**src/rtl/debug_pkg.sv**
```systemverilog
// Shared definitions for the debug command sequencer: host command codes,
// FSM state encodings and dump geometry.
package debug_pkg;

    // Host command bytes
    localparam logic [7:0] CMD_LOAD = 8'h01;
    localparam logic [7:0] CMD_RUN  = 8'h04;
    localparam logic [7:0] CMD_STEP = 8'h06;
    localparam logic [7:0] CMD_DUMP = 8'h07;

    // Register-file depth and dump size at the default data-memory width
    localparam int NUM_REGS          = 32;
    localparam int DMEM_ADDR_DEFAULT = 4;
    localparam int DUMP_WORDS        = 1 + NUM_REGS + 2**DMEM_ADDR_DEFAULT;

    // Main sequencer states
    typedef enum logic [3:0] {
        ST_IDLE,
        ST_LD_COUNT,
        ST_LD_BYTE,
        ST_LD_WRITE,
        ST_RUN,
        ST_STEP,
        ST_DUMP_SEL,
        ST_DUMP_WAIT,
        ST_DUMP_XMIT
    } seq_state_t;

    // Which block of CPU state the dump is currently walking
    typedef enum logic [1:0] {
        SEC_PC,
        SEC_REG,
        SEC_MEM
    } dump_sec_t;

    // Word serializer states
    typedef enum logic [1:0] {
        SER_IDLE,
        SER_SEND,
        SER_TXWAIT
    } ser_state_t;

endpackage

```
**src/rtl/word_serializer.sv**
```systemverilog
// Latches one word and streams it to the UART transmitter MSB byte first,
// one byte per tx_start/tx_done handshake, then pulses done.
module word_serializer
    import debug_pkg::*;
#(
    parameter int BYTE    = 8,
    parameter int NB_DATA = 32
) (
    input  logic               clk,
    input  logic               rst_n,
    input  logic               load,
    input  logic [NB_DATA-1:0] word,
    input  logic               tx_done,
    output logic [BYTE-1:0]    tx_data,
    output logic               tx_start,
    output logic               done
);

    ser_state_t         state;
    ser_state_t         next_state;
    logic [NB_DATA-1:0] shreg;
    logic [1:0]         byte_idx;

    // State register
    // NOTE: clocked blocks use non-blocking (<=) so every register sees pre-edge values.
    always_ff @(posedge clk or negedge rst_n) begin
        if (!rst_n) state <= SER_IDLE;
        else        state <= next_state;
    end

    // Next state: one start strobe per byte, wait for the transmitter before the next
    // NOTE: next_state gets a default first so this block never infers a latch.
    always_comb begin
        next_state = state;
        case (state)
            SER_IDLE:   if (load) next_state = SER_SEND;
            SER_SEND:   next_state = SER_TXWAIT;
            SER_TXWAIT: if (tx_done) next_state = (byte_idx == 2'd3) ? SER_IDLE : SER_SEND;
            default:    next_state = SER_IDLE;
        endcase
    end

    // Shift register and byte counter: top byte is always the one on the wire
    always_ff @(posedge clk or negedge rst_n) begin
        if (!rst_n) begin
            shreg    <= '0;
            byte_idx <= 2'd0;
        end else if (state == SER_IDLE && load) begin
            shreg    <= word;
            byte_idx <= 2'd0;
        end else if (state == SER_TXWAIT && tx_done) begin
            shreg    <= {shreg[NB_DATA-BYTE-1:0], {BYTE{1'b0}}};
            byte_idx <= byte_idx + 2'd1;
        end
    end

    // Outputs decoded from state; data reads 0 while idle
    always_comb begin
        tx_start = (state == SER_SEND);
        tx_data  = (state == SER_IDLE) ? '0 : shreg[NB_DATA-1 -: BYTE];
        done     = (state == SER_TXWAIT) && tx_done && (byte_idx == 2'd3);
    end

endmodule

```
**src/rtl/debug_cmd_sequencer.sv**
```systemverilog
// Debug-unit command sequencer: decodes host bytes, loads instruction memory,
// runs or single-steps the CPU and streams PC / registers / data memory back.
module debug_cmd_sequencer
    import debug_pkg::*;
#(
    parameter int BYTE      = 8,
    parameter int ADDR      = 5,
    parameter int NB_DATA   = 32,
    parameter int IMEM_ADDR = 10,
    parameter int DMEM_ADDR = 4
) (
    input  logic                 i_clock,
    input  logic                 i_reset,
    input  logic [BYTE-1:0]      i_rx_data,
    input  logic                 i_rx_done,
    output logic [BYTE-1:0]      o_tx_data,
    output logic                 o_tx_start,
    input  logic                 i_tx_done,
    output logic                 o_cpu_enable,
    input  logic                 i_halt,
    input  logic [NB_DATA-1:0]   i_pc,
    output logic                 o_imem_wr,
    output logic [IMEM_ADDR-1:0] o_imem_addr,
    output logic [NB_DATA-1:0]   o_imem_data,
    output logic [ADDR-1:0]      o_reg_addr,
    input  logic [NB_DATA-1:0]   i_reg_data,
    output logic [DMEM_ADDR-1:0] o_dmem_addr,
    input  logic [NB_DATA-1:0]   i_dmem_data,
    output logic                 o_busy
);

    localparam logic [ADDR-1:0] LAST_REG = ADDR'(NUM_REGS - 1);
    localparam logic [ADDR-1:0] LAST_MEM = ADDR'(2**DMEM_ADDR - 1);

    seq_state_t           state;
    seq_state_t           next_state;

    // Load datapath
    logic [BYTE-1:0]      ld_count;
    logic [BYTE-1:0]      ld_words;
    logic [1:0]           ld_byte;
    logic [NB_DATA-1:0]   asm_word;
    logic [IMEM_ADDR-1:0] imem_idx;
    logic                 ld_last;

    // Dump datapath
    dump_sec_t            sec;
    logic [ADDR-1:0]      idx;
    logic                 last_word;
    logic                 in_dump;
    logic                 ser_load;
    logic [NB_DATA-1:0]   ser_word;
    logic                 ser_done;

    assign ld_last   = ((ld_words + BYTE'(1)) == ld_count);
    assign last_word = (sec == SEC_MEM) && (idx == LAST_MEM);

    // State register
    always_ff @(posedge i_clock or negedge i_reset) begin
        if (!i_reset) state <= ST_IDLE;
        else          state <= next_state;
    end

    // Next state: command decode in IDLE, RX ignored elsewhere except during LOAD
    always_comb begin
        next_state = state;
        case (state)
            ST_IDLE: begin
                if (i_rx_done) begin
                    case (i_rx_data)
                        CMD_LOAD: next_state = ST_LD_COUNT;
                        CMD_RUN:  next_state = i_halt ? ST_DUMP_SEL : ST_RUN;
                        CMD_STEP: next_state = i_halt ? ST_DUMP_SEL : ST_STEP;
                        CMD_DUMP: next_state = ST_DUMP_SEL;
                        default:  next_state = ST_IDLE;
                    endcase
                end
            end
            ST_LD_COUNT:  if (i_rx_done) next_state = (i_rx_data == '0) ? ST_IDLE : ST_LD_BYTE;
            ST_LD_BYTE:   if (i_rx_done && ld_byte == 2'd3) next_state = ST_LD_WRITE;
            ST_LD_WRITE:  next_state = ld_last ? ST_IDLE : ST_LD_BYTE;
            ST_RUN:       if (i_halt) next_state = ST_DUMP_SEL;
            ST_STEP:      next_state = ST_DUMP_SEL;
            ST_DUMP_SEL:  next_state = ST_DUMP_WAIT;
            ST_DUMP_WAIT: next_state = ST_DUMP_XMIT;
            ST_DUMP_XMIT: if (ser_done) next_state = last_word ? ST_IDLE : ST_DUMP_SEL;
            default:      next_state = ST_IDLE;
        endcase
    end

    // Load counters and word assembly (MSB byte arrives first)
    always_ff @(posedge i_clock or negedge i_reset) begin
        if (!i_reset) begin
            ld_count <= '0;
            ld_words <= '0;
            ld_byte  <= 2'd0;
            asm_word <= '0;
            imem_idx <= '0;
        end else begin
            case (state)
                ST_IDLE: begin
                    if (i_rx_done && i_rx_data == CMD_LOAD) begin
                        ld_words <= '0;
                        imem_idx <= '0;
                    end
                end
                ST_LD_COUNT: begin
                    if (i_rx_done) begin
                        ld_count <= i_rx_data;
                        ld_byte  <= 2'd0;
                    end
                end
                ST_LD_BYTE: begin
                    if (i_rx_done) begin
                        asm_word <= {asm_word[NB_DATA-BYTE-1:0], i_rx_data};
                        ld_byte  <= ld_byte + 2'd1;
                    end
                end
                ST_LD_WRITE: begin
                    ld_words <= ld_words + BYTE'(1);
                    imem_idx <= imem_idx + IMEM_ADDR'(1);
                end
                default: ;
            endcase
        end
    end

    // Dump walker: PC, then registers 0..31, then data memory 0..2**DMEM_ADDR-1
    always_ff @(posedge i_clock or negedge i_reset) begin
        if (!i_reset) begin
            sec <= SEC_PC;
            idx <= '0;
        end else if (next_state == ST_DUMP_SEL && state != ST_DUMP_XMIT) begin
            sec <= SEC_PC;
            idx <= '0;
        end else if (state == ST_DUMP_XMIT && ser_done && !last_word) begin
            case (sec)
                SEC_PC: begin
                    sec <= SEC_REG;
                    idx <= '0;
                end
                SEC_REG: begin
                    if (idx == LAST_REG) begin
                        sec <= SEC_MEM;
                        idx <= '0;
                    end else begin
                        idx <= idx + ADDR'(1);
                    end
                end
                default: idx <= idx + ADDR'(1);
            endcase
        end
    end

    // Word to serialize: read data is valid in DUMP_WAIT, one cycle after DUMP_SEL drove the address
    always_comb begin
        ser_load = (state == ST_DUMP_WAIT);
        case (sec)
            SEC_PC:  ser_word = i_pc;
            SEC_REG: ser_word = i_reg_data;
            default: ser_word = i_dmem_data;
        endcase
    end

    word_serializer #(
        .BYTE    (BYTE),
        .NB_DATA (NB_DATA)
    ) u_word_serializer (
        .clk      (i_clock),
        .rst_n    (i_reset),
        .load     (ser_load),
        .word     (ser_word),
        .tx_done  (i_tx_done),
        .tx_data  (o_tx_data),
        .tx_start (o_tx_start),
        .done     (ser_done)
    );

    // Outputs decoded from state; everything reads 0 while idle
    always_comb begin
        in_dump      = (state == ST_DUMP_SEL) || (state == ST_DUMP_WAIT) || (state == ST_DUMP_XMIT);
        o_cpu_enable = (state == ST_RUN) || (state == ST_STEP);
        o_imem_wr    = (state == ST_LD_WRITE);
        o_imem_addr  = o_imem_wr ? imem_idx : '0;
        o_imem_data  = o_imem_wr ? asm_word : '0;
        o_reg_addr   = (in_dump && sec == SEC_REG) ? idx : '0;
        o_dmem_addr  = (in_dump && sec == SEC_MEM) ? idx[DMEM_ADDR-1:0] : '0;
        o_busy       = (state != ST_IDLE);
    end

endmodule

```
**config.mk**
```make
export PLATFORM = asap7
export DESIGN_NAME = debug_cmd_sequencer
export DESIGN_NICKNAME = d
export VERILOG_FILES = /design/src/rtl/debug_pkg.sv /design/src/rtl/word_serializer.sv /design/src/rtl/debug_cmd_sequencer.sv
export SDC_FILE = /design/constraint.sdc
export NUM_CORES = 1
export LEC_CHECK = 0
export ABC_AREA = 1
export BUFFER_PORTS_ARGS = -buffer_cell BUFx2_ASAP7_75t_R
export CAP_MARGIN = 20
export CORE_MARGIN = 1.2
export CORE_UTILIZATION = 30
export CORNER = BC
export DETAILED_ROUTE_END_ITERATION = 12
export GPL_ROUTABILITY_DRIVEN = 0
export SLEW_MARGIN = 20
export SYNTH_ARGS = -nofsm -noshare
export SYNTH_HDL_FRONTEND = slang
export SYNTH_SLANG_ARGS = --single-unit
```
**constraint.sdc**
```tcl
# times in ps, capacitances in fF
create_clock -name i_clock -period 310 [get_ports i_clock]
set_input_delay 15.5 -clock i_clock [delete_from_list [all_inputs] [get_ports i_clock]]
set_output_delay 15.5 -clock i_clock [all_outputs]
set_load 2 [all_outputs]
```
==> summary.md, run 1 <==
| Metric | Value |
|---|---|
| Critical path arrival | 279 ps |
| Ranking of synthesized cells by area | DFFASRHQNx1, AO21x1, AND2x2 |
| I/O Pins | 172 |
| Synth area leader | DFFASRHQNx1 |
| Max-Cap Viols | 0 |
| Post-detail-place hpwl | 1.71 mm |
| Grt total ovfl | 0 |
| Die H | 20.6 µm |
| Max frequency | between 3000 and 4000 MHz |
| Worst path buffer plus inverter count | 3 |
| Measured slew at the worst slew-check pin | 135 ps |
| ANT cells | 0 |
| TritonCTS Sinks | between 100 and 150 |
| Sequential Area | between 40 and 50 µm² |
| Post-cts sizing count | 0 |
| WL per Instance | 1.84 µm |
| Area of the core | 322 µm² |
| H-tree levels | 3 |
| Clk_skew | 5.27 ps |
| CTS tree | built |
| Die W | 20.6 µm |
| Worst skew pair latency | 53 ps |
| TNS Setup | 0 ps |
| Ys flop type | DFFASRHQNx1 |
| Most common cell after layout, fill and taps aside | BUFx2 |
| Port-buffer cells | 171 |
| Vias | 7832 |
| Final hold slack | 2.73 ps |
| Ordered list of cells on the worst path | INVx1 > NAND2x1 > NOR2x1 > BUFx3 > AND2x2 > BUFx2 |
| Post-Synthesis Cells | 762 |
| Row cnt | 66 |
| Most frequent cells in the layout | BUFx2, INVx1, DFFASRHQNx1, TIEHIx1, AO21x1 |
| Biggest cell delay along the critical path | ~60 ps |
| Clock transition at path regs | 26 ps |
| DR iter-0 viols | 199 |
| Slew Viols, Final | 0 |
| CTS buffer count | 9 |
| Share of cells above drive strength 1 | 36.3% |
| Leakage Power | 62.5 nW |
| Post-route ant nets | 0 |
| Routed WL | about 2.3 mm |
| First-pass GRT wire length | 3.71 mm |
| Critical Path RT | 295 ps |
| Max-slew headroom | 57.9% |
| Avg Inst Size Synth | 0.130 µm² |
| CP endpoint kind | output port |
| VDD IR max | 5.19 mV |
| Outcome | complete, no violations |
| Tot GR Track Use | under 10% |
| Number of synthesis warnings | 1 |
| Area of the multi-input gates | approximately 50 µm² |
| Nets | between 1000 and 1500 |
| Cell family with most CP delay | buffers and inverters |
| Via/cell ratio | ~6.2 |
| Synthesized area | 99.2 µm² |
| Vias in the first global route | between 7000 and 8000 |
| Clock Tree Buf Depth | 2 |
| Synth async-reset ratio | 100% |
| Sequential area share after synthesis | 40.9% |
| Synth top area share | 40.9% |
| Post-CTS setup buffers | 0 |
| Post-synthesis cell type count | 34 |
| # setup viols final | 0 |
| PD cells | 20600 nW/µm² |
| Critical path class | reg2out |
| Type of origin of the critical path | register |
| Area delta synth->final | 29.0% |
| Critical path's slowest cell | DFFASRHQNx1 |
| Crit path max fanout | 46 |
| Flops & latches, synth | 107 |
| CTS Hold Bufs | 94 |
| Root Buffer | BUFx4 |
| Initial Utilization | 30.8% |
| Final hold vios | 0 |
| Residual DRC | 0 |
| Fill count | between 1500 and 2000 |
| RSZ-0062 raised after global routing | no |
| 1st-pass router iterations | 4 |
| Largest net degree at the start of global routing | 47 |
| Hold WC Path Type | in2async |
| Crit path time final | 294 ps |
| DIE AREA | approximately 420 µm² |
| Final period utilization | ~95% |
registers in the layout (all words and copies together) (netlist names):
signal	flops
ld_words	8
asm_word	32
state	4
u_word_serializer.byte_idx	2
ld_byte	2
ld_count	8
imem_idx	10
u_word_serializer.state	2
sec	2
u_word_serializer.shreg	32
idx	5
stage by stage:
stage	cells	power (mW)	area [µm²]	util [%]	worst slack [ps]
final	1255	2.63	128	39.7	15.7
after global routing	1255	2.75	128	39.7	3.18
after CTS	1255	2.65	128	39.7	17.2
after detailed placement	1145	2.26	118	36.7	24.2
after global placement	1145	2.25	118	36.7	29.5
after floorplan	868	2.07	104	-	49.2
metal layers:
metal	routed length, µm	global-route usage, %
M3	1050	12.5
M5	81	1.80
M7	0	0
M6	0	0
M4	207	2.26
M2	978	15.8
logic make-up after synthesis:
kind of cell / count (synthesis) / synth area share, %
AND/OR/NAND/NOR: 258 / 24.6
flip-flops: 107 / 40.9
buffers and inverters: 174 / 9.12
XOR/XNOR: 11 / 1.82
other: 1 / 0.0441
AO/OA/AOI/OAI: 211 / 23.5
report_power, final:
group          total, mW  switching (mW)  internal, mW
Combinational       1.46           0.785         0.673
Sequential         0.853           0.127         0.726
Clock              0.321           0.207         0.114
synthesized netlist by cell type, drive strengths merged (4+ instances only):
library cell / number
AND2: 84
AND3: 48
AO21: 87
AO22: 35
AO221: 24
AO32: 17
AOI21: 18
BUF: 42
DFFASRHQN: 107
INV: 132
NAND2: 43
NAND3: 13
NOR2: 65
OA21: 6
OAI21: 19
XNOR2: 4
XOR2: 7
worst reg2reg max path, delay by kind of cell (launching register included):
family,cells,stage delay [ps]
buf+inv,1,28
simple gates,6,114
flops,1,58
compound gates,5,79
final timing paths:
path / from / end / slack, ps / cells past startpoint
min in group i_clock: i_rx_data[1] / asm_word[1] / 3 / 4
max in group asynchronous: i_reset / u_word_serializer.shreg[5] / 257 / 4
worst min-delay path: i_reset / ld_words[4] / 3 / 4
worst max-delay path: state[1] / o_imem_data[18] / 16 / 6
worst max register to register: ld_words[2] / idx[3] / 18 / 12
worst min register to register: imem_idx[8] / imem_idx[8] / 40 / 1
cell type report:
type	instances	area share (%)
Clock buffer	10	0.901
Clock inverter	6	1.21
Multi-Input combinational cell	480	38.7
Inverter	132	4.53
Tie cell	107	3.66
Sequential cell	107	31.7
Tap cell	132	3.01
Timing Repair Buffer	281	16.2
Note: power is estimated with default switching activity, not from simulation.
==> inputs of run 2 (changes only) <==
--- a/config.mk
+++ b/config.mk
@@ -5,7 +5,6 @@
 export SDC_FILE = /design/constraint.sdc
 export NUM_CORES = 1
 export LEC_CHECK = 0
-export ABC_AREA = 1
 export BUFFER_PORTS_ARGS = -buffer_cell BUFx2_ASAP7_75t_R
 export CAP_MARGIN = 20
 export CORE_MARGIN = 1.2
==> summary.md, run 2 <==
| Metric | Value |
|---|---|
| Synth area leader | DFFASRHQNx1 |
| Placed cell area | 116 µm² (-1.8%) |
| Area delta synth->final | 28.8% (about the same) |
| Ranking of synthesized cells by area | DFFASRHQNx1, AO21x1, AND2x2 |
| Post-detail-place hpwl | 1.67 mm (-2.5%) |
| Clock transition at path regs | 25 ps (about the same) |
| TNS Setup | 0 ps (unchanged) |
| Max-slew headroom | 71.3% (+13 points) |
| Most common cell after layout, fill and taps aside | BUFx2 |
| Grt total ovfl | 0 (unchanged) |
| Die W | 20.4 µm (-1.0%) |
| Top Registers | asm_word (32), u_word_serializer.shreg (32), imem_idx (10) |
| Sequential Area | 40.6 µm² (unchanged) |
| Final Instance Area | 125 µm² (-2.3%) |
| Post-Synthesis Cells | 724 (-5.0%) |
| Post-route ant nets | 0 (unchanged) |
| Area of the core | 319 µm² (-0.90%) |
| Final hold vios | 0 (unchanged) |
| CTS tree | built |
| Clock Tree Buf Depth | 2 (unchanged) |
| Pre-CTS setup slack | 49.4 ps (+25.2 ps) |
| Ys flop type | DFFASRHQNx1 |
| PD cells | 21400 nW/µm² (+3.8%) |
| Synth async-reset ratio | 100% (unchanged) |
| Critical path arrival | 259 ps (-20 ps) |
| Leakage Power | 64.0 nW (+2.5%) |
| Count leader, synth | AO21x1 |
| Largest net degree at the start of global routing | 46 (-2.1%) |
| Die H | 20.4 µm (-1.0%) |
| Hold WC Path Type | in2reg |
| Area of the multi-input gates | 50.7 µm² (+2.4%) |
| Biggest cell delay along the critical path | 65 ps (+4 ps) |
| Crit path max fanout | 14 (-70%) |
| Max frequency | 3640 MHz (+7.1%) |
| Row cnt | 66 (unchanged) |
| Clk_skew | 5.46 ps (+0.182 ps) |
| Synthesized area | 96.9 µm² (-2.2%) |
| CP endpoint kind | output port |
| Vias | 7638 (-2.5%) |
| Slew Viols, Final | 0 (unchanged) |
| TritonCTS Sinks | 107 (unchanged) |
| Hold Crit Start | i_rx_data[7] |
| Flops & latches, synth | 107 (unchanged) |
| DIE AREA | 415 µm² (-2.0%) |
| Synth top area share | 41.8% (+0.94 points) |
| Tot GR Track Use | 6.68% (+0.071 points) |
| Worst skew pair latency | 54 ps (about the same) |
| Crit path time final | 275 ps (-19.6 ps) |
| Root Buffer | BUFx4 |
| DR iter-0 viols | 165 (-17%) |
| Outcome | complete, no violations |
| Share of cells above drive strength 1 | 41.5% (+5.1 points) |
| Avg Inst Size Synth | 0.134 µm² (+2.9%) |
| Port-buffer cells | 171 (unchanged) |
| Residual DRC | 0 (unchanged) |
| Hold endpoint | asm_word[7] |
| ANT cells | 0 (unchanged) |
| 1st-pass router iterations | 4 (unchanged) |
| Final period utilization | 88.6% (-6.3 points) |
| Nets | 1177 (-4.1%) |
| Power Total | 2.67 mW (+1.4%) |
| # setup viols final | 0 (unchanged) |
| Critical path class | reg2out |
| Most frequent cells in the layout | BUFx2, AO21x1, DFFASRHQNx1, TIEHIx1, AND2x2 |
| Hold path cells | 4 |
| Measured slew at the worst slew-check pin | 91.9 ps (-42.8 ps) |
| I/O Pins | 172 (unchanged) |
| Via/cell ratio | 6.34 (+1.6%) |
| VDD IR max | 5.21 mV (+0.49%) |
| First-pass GRT wire length | 3.63 mm (-2.2%) |
| Max-Cap Viols | 0 (unchanged) |
| Post-cts sizing count | 0 (unchanged) |
| R2R Path End | idx[1] |
| Post-CTS setup buffers | 0 (unchanged) |
| H-tree levels | 3 (unchanged) |
| Number of synthesis warnings | 1 (unchanged) |
| Flop-to-flop setup slack | 46 ps (+29 ps) |
| Reg2reg start | idx[0] |
| Critical path's slowest cell | DFFASRHQNx1 |
| Most frequent cells after synthesis | AO21x1, DFFASRHQNx1, AND2x2 |
| RSZ-0062 raised after global routing | no |
| Setup ws final | 35.3 ps (+19.6 ps) |
| Type of origin of the critical path | register |
| Routed WL | 2.28 mm (-1.6%) |
| Fill count | 1627 (+1.8%) |
| Vias in the first global route | 7298 (-1.6%) |
| CTS buffer count | 9 (unchanged) |
| Post-synthesis cell type count | 36 (+5.9%) |
| Critical Path RT | 295 ps (about the same) |
| WL per Instance | 1.89 µm (+2.5%) |
| Initial Utilization | 30.3% (-0.42 points) |
| Ordered list of cells on the worst path | NOR2x1 > BUFx3 > NAND2x2 > INVx1 > BUFx2 |
| Worst reg-to-reg path cell count | 7 (-5) |
| Sequential area share after synthesis | 41.8% (+0.94 points) |
==> run 2: changes by cell type after synthesis, sizes merged, moves of 12 or more <==
cell,previous run,this run
OR3,0,26
AO221,24,0
AND3,48,19
AO22,35,0
OAI22,1,18
INV,132,50
AO32,17,4
AO21,87,130
AOI21,18,31
AND2,84,101
OA211,1,13
NAND2,43,24
==> run 2: worst max-delay path: cells and delay by family, from the launching register on <==
family | cells | cell delay, ps
buffers and inverters | 3 | 97
flip-flops | 1 | 65
AND/OR/NAND/NOR | 2 | 44
==> run 2: timing repair <==
item	CTS	global route
hold buffers	81	4
hold endpoints to repair	80	6
endpoints found under the setup margin	0	0
==> run 2: final cells by class <==
type	instances	area share (%)
multi-input cells	520	40.6
flip-flops and latches	107	32.5
repair buffers	273	16.3
tie cells	107	3.75
well taps	132	3.08
inverters	50	1.76
clock inverters	7	1.26
clock buffers	9	0.736
==> run 2: how the worst max path moves through the flow <==
stage	from	endpoint	slack, ps
floorplan	idx[0]	idx[1]	61
global placement	idx[0]	idx[1]	51
detailed placement	idx[0]	idx[1]	49
CTS	state[1]	o_imem_wr	34
global route	state[1]	o_imem_wr	23
finish	state[1]	o_imem_wr	35
==> run 2: stage by stage <==
stage / utilization [%] / std cells / hold WS, ps
floorplan: - / 830 / -1.40
global placement: 36.4 / 1104 / 34.5
detailed placement: 36.4 / 1104 / 34.2
CTS: 39.0 / 1201 / 0.351
global route: 39.1 / 1205 / 0.485
finish: 39.1 / 1205 / 4.35
==> run 2: logic make-up after synthesis <==
kind of cell,after synthesis,share of synthesized area [%]
AOI/OAI and AO/OA,224,23.7
xor gates and xnor gates,11,1.84
buffers and inverters,96,5.85
DFF,107,41.8
other,1,0.0451
and+or+nand+nor,285,26.7
==> run 2: report_power, final <==
group	switching, mW	leakage [nW]	internal (mW)
Clock	0.206	1.32	0.0922
Sequential	0.245	12.2	0.787
Combinational	0.646	50.6	0.693
Total	1.10	64.0	1.57
==> run 2: metal layers <==
metal	wire, µm	vias to the layer above	global-route usage [%]
M2	931	4183	15.4
M3	1070	337	13.1
M1	-	3028	-
M7	0	-	0
M6	0	0	0
M5	75	0	1.77
M4	198	90	2.37
